==> src/rtl/fetch_buf_if.sv <==
// Handshake bundle between instruction memory response, fetch control and decode.
// master = fetch/memory/decode side, slave = the buffer itself.
`ifndef ADDR_WIDTH
`define ADDR_WIDTH 32
`endif
`ifndef INSTR_WIDTH
`define INSTR_WIDTH 32
`endif

interface fetch_buf_if #(
    parameter int ADDR_W  = `ADDR_WIDTH,
    parameter int INSTR_W = `INSTR_WIDTH
);
    logic [INSTR_W-1:0] instr_read_data;
    logic               instr_read_data_valid;
    logic [ADDR_W-1:0]  pc;
    logic               flush;
    logic               fetch_stall;
    logic [INSTR_W-1:0] dec_instr;
    logic [ADDR_W-1:0]  dec_pc;
    logic               dec_valid;
    logic               dec_ready;
    logic               buf_ovf;

    modport master (
        output instr_read_data, instr_read_data_valid, pc, flush, dec_ready,
        input  fetch_stall, dec_instr, dec_pc, dec_valid, buf_ovf
    );

    modport slave (
        input  instr_read_data, instr_read_data_valid, pc, flush, dec_ready,
        output fetch_stall, dec_instr, dec_pc, dec_valid, buf_ovf
    );
endinterface

==> src/rtl/fetch_buf.sv <==
// Circular instruction buffer between the instruction memory response and decode.
// Keeps one slot spare for the single in-flight response via a registered fetch_stall.
`ifndef ADDR_WIDTH
`define ADDR_WIDTH 32
`endif
`ifndef INSTR_WIDTH
`define INSTR_WIDTH 32
`endif

module fetch_buf #(
    parameter int DEPTH   = 4,
    parameter int ADDR_W  = `ADDR_WIDTH,
    parameter int INSTR_W = `INSTR_WIDTH
) (
    input  logic        cpu_clk,
    input  logic        cpu_rst,
    fetch_buf_if.slave  bus
);
    localparam int PTR_W = $clog2(DEPTH);
    localparam int CNT_W = PTR_W + 1;
    localparam logic [CNT_W-1:0] FULL     = CNT_W'(DEPTH);
    localparam logic [CNT_W-1:0] STALL_AT = CNT_W'(DEPTH - 1);

    logic [INSTR_W-1:0] instr_mem [DEPTH];
    logic [ADDR_W-1:0]  pc_mem    [DEPTH];

    logic [PTR_W-1:0] wr_ptr_q, wr_ptr_d;
    logic [PTR_W-1:0] rd_ptr_q, rd_ptr_d;
    logic [CNT_W-1:0] count_q, count_d;
    logic             fetch_stall_q, fetch_stall_d;
    logic             buf_ovf_q, buf_ovf_d;
    logic             dec_valid;
    logic             push, pop;

    assign dec_valid = (count_q != '0);

    always_comb begin
        pop  = dec_valid & bus.dec_ready & ~bus.flush;
        push = bus.instr_read_data_valid & ~bus.flush & ((count_q != FULL) | pop);

        wr_ptr_d      = push ? wr_ptr_q + PTR_W'(1) : wr_ptr_q;
        rd_ptr_d      = pop  ? rd_ptr_q + PTR_W'(1) : rd_ptr_q;
        count_d       = count_q;
        buf_ovf_d     = buf_ovf_q;
        fetch_stall_d = 1'b0;

        case ({push, pop})
            2'b10:   count_d = count_q + CNT_W'(1);
            2'b01:   count_d = count_q - CNT_W'(1);
            default: count_d = count_q;
        endcase

        // A response that finds the buffer full with nothing leaving is lost.
        if (bus.instr_read_data_valid && !bus.flush && count_q == FULL && !pop)
            buf_ovf_d = 1'b1;

        if (bus.flush) begin
            wr_ptr_d = '0;
            rd_ptr_d = '0;
            count_d  = '0;
        end

        fetch_stall_d = (count_d >= STALL_AT);
    end

    always_ff @(posedge cpu_clk) begin
        if (cpu_rst) begin
            wr_ptr_q      <= '0;
            rd_ptr_q      <= '0;
            count_q       <= '0;
            fetch_stall_q <= 1'b0;
            buf_ovf_q     <= 1'b0;
        end else begin
            wr_ptr_q      <= wr_ptr_d;
            rd_ptr_q      <= rd_ptr_d;
            count_q       <= count_d;
            fetch_stall_q <= fetch_stall_d;
            buf_ovf_q     <= buf_ovf_d;
        end
    end

    // Storage carries no reset; dec_valid qualifies whatever it holds.
    always_ff @(posedge cpu_clk) begin
        if (push && !cpu_rst) begin
            instr_mem[wr_ptr_q] <= bus.instr_read_data;
            pc_mem[wr_ptr_q]    <= bus.pc;
        end
    end

    assign bus.dec_valid   = dec_valid;
    assign bus.dec_instr   = instr_mem[rd_ptr_q];
    assign bus.dec_pc      = pc_mem[rd_ptr_q];
    assign bus.fetch_stall = fetch_stall_q;
    assign bus.buf_ovf     = buf_ovf_q;
endmodule

==> src/flat_wrapper.sv <==
// flat-port wrapper written by rule: the top's interface ports become plain ports
module fetch_buf_flat 
#(
    parameter int DEPTH   = 4,
    parameter int ADDR_W  = `ADDR_WIDTH,
    parameter int INSTR_W = `INSTR_WIDTH
)
  (cpu_clk, cpu_rst, bus_instr_read_data, bus_instr_read_data_valid, bus_pc, bus_flush, bus_dec_ready, bus_fetch_stall, bus_dec_instr, bus_dec_pc, bus_dec_valid, bus_buf_ovf);
  fetch_buf_if #(.ADDR_W(ADDR_W), .INSTR_W(INSTR_W)) bus_i ();
  input  logic cpu_clk;
  input  logic cpu_rst;
  input wire logic [$bits(bus_i.instr_read_data)-1:0] bus_instr_read_data;
  input wire logic [$bits(bus_i.instr_read_data_valid)-1:0] bus_instr_read_data_valid;
  input wire logic [$bits(bus_i.pc)-1:0] bus_pc;
  input wire logic [$bits(bus_i.flush)-1:0] bus_flush;
  input wire logic [$bits(bus_i.dec_ready)-1:0] bus_dec_ready;
  output wire logic [$bits(bus_i.fetch_stall)-1:0] bus_fetch_stall;
  output wire logic [$bits(bus_i.dec_instr)-1:0] bus_dec_instr;
  output wire logic [$bits(bus_i.dec_pc)-1:0] bus_dec_pc;
  output wire logic [$bits(bus_i.dec_valid)-1:0] bus_dec_valid;
  output wire logic [$bits(bus_i.buf_ovf)-1:0] bus_buf_ovf;
  assign bus_i.instr_read_data = bus_instr_read_data;
  assign bus_i.instr_read_data_valid = bus_instr_read_data_valid;
  assign bus_i.pc = bus_pc;
  assign bus_i.flush = bus_flush;
  assign bus_i.dec_ready = bus_dec_ready;
  assign bus_fetch_stall = bus_i.fetch_stall;
  assign bus_dec_instr = bus_i.dec_instr;
  assign bus_dec_pc = bus_i.dec_pc;
  assign bus_dec_valid = bus_i.dec_valid;
  assign bus_buf_ovf = bus_i.buf_ovf;
  fetch_buf #(.DEPTH(DEPTH), .ADDR_W(ADDR_W), .INSTR_W(INSTR_W)) u_core (.cpu_clk(cpu_clk), .cpu_rst(cpu_rst), .bus(bus_i));
endmodule
==> config.mk <==
export PLATFORM = asap7
export DESIGN_NAME = fetch_buf_flat
export DESIGN_NICKNAME = d
export VERILOG_FILES = /design/src/rtl/fetch_buf_if.sv /design/src/rtl/fetch_buf.sv /design/src/flat_wrapper.sv
export SDC_FILE = /design/constraint.sdc
export NUM_CORES = 1
export LEC_CHECK = 0
export BUFFER_PORTS_ARGS = -buffer_cell BUFx2_ASAP7_75t_R
export CAP_MARGIN = 20
export CORE_MARGIN = 1.2
export CORE_UTILIZATION = 45
export CORNER = BC
export CTS_CLUSTER_DIAMETER = 25
export DETAILED_ROUTE_END_ITERATION = 7
export PLACE_DENSITY = 0.65
export SLEW_MARGIN = 20
export SYNTH_ARGS = -nofsm -noshare
export SYNTH_HDL_FRONTEND = slang
export SYNTH_SLANG_ARGS = --single-unit
==> constraint.sdc <==
# times in ps, capacitances in fF
create_clock -name cpu_clk -period 220 [get_ports cpu_clk]
set_input_delay 44 -clock cpu_clk [delete_from_list [all_inputs] [get_ports cpu_clk]]
set_output_delay 44 -clock cpu_clk [all_outputs]
set_load 5 [all_outputs]
# Word-level counts from Yosys, hierarchy flattened
# Memories as Yosys holds them, arrays and structs flattened. A register that Yosys moved wholly into a read port is not among the register bits.
# Index checks and enable logic that the tools add are counted.
[op_classes]
n_bitwise = 6
reduce_logical = 9
n_lt_le_gt_ge = 1
mux = 8
addsub = 4
n_eq_ne = 4
[ops]
columns = ["operator", "n"]
rows = [
  ["$mux W2", 4],
  ["$pmux W3 S2", 1],
  ["$add A2 B1 Y2 const B", 2],
  ["$and A1 B1 Y1", 4],
  ["$logic_and A1 B1 Y1", 4],
  ["$add A3 B1 Y3 const B", 1],
  ["$eq A3 B3 Y1 const B", 1],
  ["$ge A3 B2 Y1 const B", 1],
  ["$logic_not A1 Y1", 3],
  ["$mux W3", 1],
  ["$ne A3 B3 Y1 const B", 1],
  ["$reduce_bool A3 Y1", 1],
  ["$sub A3 B1 Y3 const B", 1],
  ["$eq A2 B1 Y1 const B", 1],
  ["$eq A2 B2 Y1 const B", 1],
  ["$mux W1", 2],
  ["$reduce_or A2 Y1", 1],
  ["$not A1 Y1", 1],
  ["$or A1 B1 Y1", 1],
]
[word_totals]
memories = 2
regBits = 9
ramBits = 256
inputBits = 69
wordCells = 39
out_inout_bits = 67
[mem_list]
columns = ["memory", "depth", "width", "read_ports", "rd_clocked_by_memory_dff", "write_ports", "line", "text"]
rows = [
  ["u_core.instr_mem", 4, 32, 1, 1, 1, "fetch_buf.sv:24", "logic [INSTR_W-1:0] instr_mem [DEPTH];"],
  ["u_core.pc_mem", 4, 32, 1, 1, 1, "fetch_buf.sv:25", "logic [ADDR_W-1:0] pc_mem [DEPTH];"],
]

# Logic depth before layout (Yosys ltp)
# Gate-level depths: netlist (run 1).
[logic_depth]
depth_word = 9
depth_mapped = 9
depth_no_buf = 5

# Worst setup path before layout (run 1)
# OpenSTA, ideal clock, no wires.
[synth_path]
path_kind = "reg2reg"
start = "register u_core.count_q[0]"
end = "memory u_core.instr_mem[1][0] in the netlist's numbering"
n_path_buf = 3
setup_slack_ps = 12.7
required_time_ps = 205.0
setup_time_ps = 15.0
path_stages_with_launch = 8
t_arrival_ps = 192.3
period_less_slack_ps = 207.3
cell_sequence = "DFFHQNx1 -> NAND2x1 -> OA211x2 -> BUFx6f -> AND4x2 -> BUFx4f -> BUFx4f -> AO21x2"
[synth_between]
elab_chain_len = 8
elab_cells_between_ends = 9
cone_classes = "1 x eq/ne; 2 x mux; 4 x bitwise; 2 x reduce/logical"
[synth_lines]
columns = ["item", "line", "text"]
rows = [
  ["start: declaration", "fetch_buf.sv:29", "logic [CNT_W-1:0] count_q, count_d;"],
  ["start signal: assignment", "fetch_buf.sv:76", "count_q <= count_d;"],
  ["$reduce_bool A3 Y1", "fetch_buf.sv:35", "assign dec_valid = (count_q != '0);"],
  ["$and A1 B1 Y1 (2 in a row)", "fetch_buf.sv:38", "pop = dec_valid & bus.dec_ready & ~bus.flush;"],
  ["$or A1 B1 Y1 (*)", "fetch_buf.sv:39", "push = bus.instr_read_data_valid & ~bus.flush & ((count_q != FULL) | pop);"],
  ["$and A1 B1 Y1 (*)", "fetch_buf.sv:39", ""],
  ["$logic_and A1 B1 Y1 (*)", "fetch_buf.sv:84", "if (push && !cpu_rst) begin"],
  ["$mux W1 (*)", "fetch_buf.sv:84", ""],
  ["$mux W1 (implied by the code) (*)", "fetch_buf.sv:85", "instr_mem[wr_ptr_q] <= bus.instr_read_data;"],
  ["end: declaration", "fetch_buf.sv:24", ""],
]
# Mark *: on every way between the ends. The rest lies on a longest branch, timed or not.

==> summary.txt, run 1 <==
Floorplan
  – Die Y-Extent: between 20 and 25 um
  – Site Rows: 73
  – Ports: 136
  – Core area: 393 sq um
  – Die area: roughly 500 sq um
  – Initial Utilization: a little under half
  – Die X: 22.4 um

Placement
  – Buffers on Ports: roughly 140
  – Post-DP HPWL: ~2.2 mm
  – Dpl cell area: between 150 and 200 sq um
  – GP Congestion: 0.523
  – Placed cells: approximately 1600

Timing
  – Fmax: between 3 and 4 GHz
  – RSZ-0062 raised after global routing: true
  – Hold Violations, Final: 0
  – Skew final: approximately 5 ps
  – Final WS setup: -73.0 ps
  – Final setup violation count: 64
  – Worst-margin pin slew: just under 90 ps
  – Slew Limit Fails: 0
  – Min Tclk post-route: around 290 ps
  – Max-slew headroom: 72.9%
  – Worst Hold Margin: between 5 and 6 ps
  – Final cycle utilization of the critical path: 133%

Clocking
  – H-Tree Depth: 2
  – Clk Tree Root Cell: BUFx4
  – Num CTS Buffers: 34
  – Max Root-Sink Buffers: 3
  – Clock Sink Count: 267
  – CTS tree: done
  – Worst-Skew Late Latency: ~71 ps
  – Clk pin slew, worst setup/hold paths: between 10 and 15 ps

Logic synthesis
  – Synth Area per Inst: 0.130 sq um
  – Sequential share of the synthesized area: between 40% and 50%
  – Synth cell types: 28
  – Cell taking the most area after synthesis: DFFHQNx1
  – Most used DFF post-synth: DFFHQNx1
  – Dominant cell by count in the synthesized netlist: NOR2x1
  – Yosys warning total: 1
  – Synth area leaders: DFFHQNx1 43%, NOR2x1 16%, AO21x2 13%, AO21x1 7.9%, OA211x2 4.2%
  – Yosys top cell area share: between 40% and 50%
  – Yosys reg bits: 267
  – Post-Syn Area: between 150 and 200 sq um
  – Syn_nets: 1456
  – Most common library cells after synthesis: 321 x NOR2x1, 267 x DFFHQNx1, 223 x AO21x2
  – Post-synthesis cell count: 1387
  – Asr flop ratio synth: 0%

Critical path
  – CP required: between 150 and 200 ps
  – Critical path peak fanout: 22
  – CP Capture Type: primary output
  – Critical Path Source Type: flop
  – Crit path kind: flop to primary output
  – Arrival time worst endpoint: between 200 and 250 ps

Final layout
  – Number of diodes: 0
  – Cell area after layout: between 200 and 250 sq um
  – Fin util: 53.9%
  – Fraction of layout cells with a size suffix above 1: between 40% and 50%
  – Layout Nets: roughly 1800
  – Fill count: 2036
  – Area growth syn-to-layout: 17.5%
  – Finished Layout Cells: roughly 1900

Run status
  – Failing checks: negative setup slack
  – Status: finished with violations

Detailed routing
  – Post-route ant nets: 0
  – DRC viols: 0
  – Initial DRC count: 223
  – Routed WL: ~3.4 mm
  – WL M3: around 1.6 mm
  – Top routing layer used: M5
  – DR WL/cell: 1.86 um
  – M2 WL: between 1 and 1.5 mm
  – DRT Pass-1 Iters: 4
  – Vias per inst: roughly 6.5
  – DR WL M4: 247 um
  – Via count: around 12000

Power and ir drop
  – Power Density: about 24000 nW/um^2
  – Leakage power: 0.143 uW
  – Post-layout power: roughly 5100 uW
  – Maximum vdd drop: around 0.0066 V

Flow run
  – Maximum capacitance violations: 0

Global routing
  – GRT Util Overall: between 7 and 8%
  – Vias in the first global route: 11300
  – First-pass GRT wire length: about 5.4 mm
  – Grt ovf: 0
  – Pin count of the biggest net entering global routing: 65

Worst hold path
  – Worst hold path class: input pin to flop
-- layer usage --
metal,vias up,global-route usage [%]
M1,5084,-
M2,6411,18.8
M3,466,15.6
M4,117,2.10
M5,0,2.45
M6,0,0
M7,-,0
-- power by group --
part	total (uW)	internal [uW]	switching [uW]	leakage [uW]
Combinational	1150	667	482	0.0998
Sequential	2410	2220	190	0.0371
Clock	1530	869	657	0.00656
-- cell families after synthesis --
| logic type | synth area share, % |
|---|---|
| AO/OA/AOI/OAI | 25.5 |
| AND/OR/NAND/NOR | 20.0 |
| flip-flops | 43.2 |
| buffers and inverters | 11.0 |
| XOR/XNOR | 0.356 |
-- flip-flops by register name (all words and copies together) (netlist names), named ones only --
register / flops
u_core.instr_mem: 128
u_core.pc_mem: 128
u_core.count_q: 3
u_core.rd_ptr_q: 2
u_core.wr_ptr_q: 2
u_core.bus.buf_ovf: 1
u_core.bus.fetch_stall: 1
-- cell usage in the layout, fill, tap and decap left out, types with 39 or more instances in the layout --
cell type,count
DFFHQNx1,266
INVx1,140
NOR2x1,321
AO21x2,223
AO21x1,163
OA211x2,65
NAND2x1,66
BUFx2,234
BUFx3,87
BUFx6f,39
-- repair_timing --
item,4_1_cts,5_1_grt
setup endpoints to repair,65,65
hold buffers,101,39
endpoints found under the hold margin,257,97
gates cloned,2,4
resized for setup,52,38
pin swaps,0,2
setup buffers,6,4
-- layout make-up --
cell class / count / area (sq um) / area share, %
Clock inverter: 1 / 0.102 / 0.0482
Sequential cell: 267 / 77.9 / 36.8
Clock buffer: 56 / 7.87 / 3.72
Tap cell: 146 / 4.26 / 2.01
Inverter: 142 / 6.24 / 2.95
Multi-Input combinational cell: 877 / 82.7 / 39.0
Timing Repair Buffer: 361 / 32.7 / 15.5
-- stage by stage --
step,worst slack (ps),TNS [ps]
after global routing,-79.2,-4680
after floorplan,12.7,0
after detailed placement,6.15,0
after global placement,7.59,0
final,-73.0,-4022
after CTS,-68.6,-4142
-- worst paths after layout --
path / startpoint / to / slack [ps] / cells past startpoint
min: bus_pc[9] / u_core.pc_mem[1][9]$_DFFE_PP_ / 6 / 3
min reg2reg: u_core.bus.buf_ovf$_SDFFE_PP0P_ / u_core.bus.buf_ovf$_SDFFE_PP0P_ / 49 / 2
max: flop / bus_dec_pc[3] / -73 / 5
max reg2reg: u_core.count_q[0]$_SDFF_PP0_ / u_core.pc_mem[0][13]$_DFFE_PP_ / 10 / 8
-- critical path: stages, from the launching register on --
cell and delay, ps:
DFFHQNx3 55, BUFx12f 20, BUFx12f 22, OA211x2 28, AO21x1 18, BUFx3 18
(Power assumes the default switching activity.)
==> run 2: changes to the inputs <==
- clock period: 220 -> 318 ps (I/O delays scaled with it)
==> run 2 against run 1 <==
  * The flow still finishes with violations (negative setup slack)
  * Clock power decreased by 34%
  * Worst hold slack got worse by 0.067 ps
  * Sequential power decreased by 31%
  * Critical path depth unchanged
  * Core utilization decreased by 2.6 points
  * Highest routed layer unchanged
  * Setup slack improved by 67 ps
  * Register-to-register slack improved by 45 ps
  * Sequential share of layout area increased by 1.8 points
  * First-iteration DRC count decreased by 5.4%
==> summary.txt, run 2 (synthesis gave the netlist of run 1 again) <==
Clocking
  – Num CTS Buffers: 31 (-8.8%)
  – Max Root-Sink Buffers: 3 (unchanged)
  – CTS tree: done
  – Worst-Skew Late Latency: 77 ps (+6 ps)
  – Clock Sink Count: 267 (unchanged)
  – Clk pin slew, worst setup/hold paths: 12 ps (about the same)
  – Clk Tree Root Cell: BUFx4
  – H-Tree Depth: 1 (-1)

Run status
  – Failing checks: negative setup slack
  – Status: finished with violations

Timing
  – Final cycle utilization of the critical path: 102%
  – Slew Limit Fails: 0 (unchanged)
  – Worst-margin pin slew: 148 ps (+61.2 ps)
  – Min Tclk post-route: ~320 ps
  – Final WS setup: -5.82 ps (+67.1 ps)
  – Skew final: 7.16 ps (+2.11 ps)
  – Setup total negative slack: -33.6 ps (+3988 ps)
  – RSZ-0062 raised after global routing: true
  – Fmax: approximately 3 GHz
  – Max-slew headroom: 53.8% (-19 points)
  – Final setup violation count: 17 (-73%)
  – Hold Violations, Final: 0 (unchanged)

Detailed routing
  – Post-route ant nets: 0 (unchanged)
  – DRT Pass-1 Iters: 4 (unchanged)
  – DR WL/cell: 1.91 um (+3.1%)
  – Vias per inst: 6.67 (+2.2%)
  – Routed WL: 3.30 mm (-3.8%)
  – Via count: 11500 (-4.7%)
  – DRC viols: 0 (unchanged)
  – Initial DRC count: 211 (-5.4%)

Global routing
  – GRT Util Overall: 7.53% (-0.44 points)
  – Vias in the first global route: 10500 (-7.3%)
  – Grt ovf: 0 (unchanged)
  – Pin count of the biggest net entering global routing: 65 (unchanged)
  – First-pass GRT wire length: 5.12 mm (-4.8%)

Floorplan
  – Initial Utilization: 45.9% (unchanged)
  – Site Rows: 73 (unchanged)
  – Die area: 502 sq um (unchanged)
  – Ports: 136 (unchanged)
  – Core area: 393 sq um (unchanged)
  – Die X: 22.4 um (unchanged)
  – Die Y-Extent: 22.4 um (unchanged)

Placement
  – Buffers on Ports: 135 (unchanged)
  – Post-DP HPWL: 2.08 mm (-6.7%)
  – GP Congestion: 0.522 (-0.13%)
  – Placed cells: 1609 (-1.8%)
  – Setup Slack @ Placement: 53.2 ps (+47.0 ps)

Final layout
  – Finished Layout Cells: 1725 (-6.8%)
  – Most frequent cells in the layout: 321 x NOR2x1, 266 x DFFHQNx1, 223 x AO21x2, 163 x AO21x1, 141 x INVx1
  – Number of diodes: 0 (unchanged)
  – Commonest non-fill, non-tap cell in the layout: NOR2x1
  – Area growth syn-to-layout: 11.9%
  – Fraction of layout cells with a size suffix above 1: 38.3% (-4.5 points)
  – Biggest regs: u_core.instr_mem x128, u_core.pc_mem x128, u_core.count_q x3
  – Layout Nets: 1625 (-7.2%)

Power and ir drop
  – Maximum vdd drop: 0.00359 V (-45%)
  – Power Density: 17000 nW/um^2 (-29%)
  – Leakage power: 0.137 uW (-4.5%)

Critical path
  – Critical Path Source Type: flop
  – Reg2Reg Setup Slack: 55 ps (+45 ps)
  – Arrival time worst endpoint: 260 ps (+11 ps)
  – Critical path peak fanout: 29 (+32%)
  – RR Endpoint: u_core.pc_mem[1][4]$_DFFE_PP_
  – CP Capture Type: primary output
  – CP required: 254 ps (+78 ps)
  – Worst Reg-to-Reg Cells: 6 (-2)
  – Crit path kind: flop to primary output
  – FF-to-FF Start: u_core.count_q[0]$_SDFF_PP0_

Worst hold path
  – Worst hold path class: input pin to flop
  – Hold path start: bus_pc[25]
  – Worst Hold End: u_core.pc_mem[3][25]$_DFFE_PP_
  – Hold Crit Depth: 2 (-1)

Flow run
  – Maximum capacitance violations: 0 (unchanged)
==> run 2: area by class of cell <==
class,instances,area (sq um)
Inverter,142,6.23
Sequential cell,267,77.9
Clock inverter,1,0.0729
Multi-Input combinational cell,877,82.7
Timing Repair Buffer,237,23.1
Tap cell,146,4.26
Clock buffer,55,7.42
Fill cell,1987,191
==> run 2: through the flow <==
stage / cell area (sq um) / hold slack [ps] / power (uW) / utilization [%]
6_report: 202 / 5.80 / 3440 / 51.4
3_3_place_gp: 186 / 36.4 / 2430 / 47.3
5_1_grt: 202 / -0.00641 / 3540 / 51.4
3_5_place_dp: 186 / 36.4 / 2440 / 47.3
2_1_floorplan: 180 / 35.0 / 2300 / -
4_1_cts: 196 / 0.0527 / 3430 / 49.8
==> run 2: timing repair <==
action | CTS | global route
setup buffers | 2 | 10
endpoints found under the hold margin | 23 | 53
hold buffers | 17 | 20
setup endpoints to repair | 56 | 58
resized for setup | 28 | 90
pin swaps | 0 | 11
gates cloned | 0 | 11
==> run 2: per-layer routing <==
layer	up-vias	track usage, %	wire length [um]
M1	4832	-	-
M6	0	0	0
M5	0	1.67	103
M2	6105	18.0	1430
M3	454	14.7	1510
M4	114	2.34	262
M7	-	0	0
==> run 2: power by group <==
part	switching [uW]	leakage (uW)	internal, uW	total [uW]
Clock	447	0.00607	561	1010
Combinational	324	0.0939	438	763
Sequential	132	0.0371	1530	1670
Total	903	0.137	2530	3440
==> run 2: critical path, stage by stage, from the launching register on <==
cell and delay (ps):
DFFHQNx3 56, BUFx12f 19, BUFx16f 18, OA211x2 35
AO21x1 16, BUFx3 17
==> run 2: worst max-delay path by stage <==
stage                              from                            end  slack [ps]  cells after the start
after floorplan                    flop               bus_dec_instr[0]          96                      6
after global placement    bus_dec_ready  u_core.pc_mem[0][3]$_DFFE_PP_          54                      7
after detailed placement  bus_dec_ready  u_core.pc_mem[0][6]$_DFFE_PP_          53                      7
after CTS                          flop                 bus_dec_pc[30]          -4                      4
after global routing               flop              bus_dec_instr[12]         -11                      7
final                              flop                 bus_dec_pc[21]          -6                      5
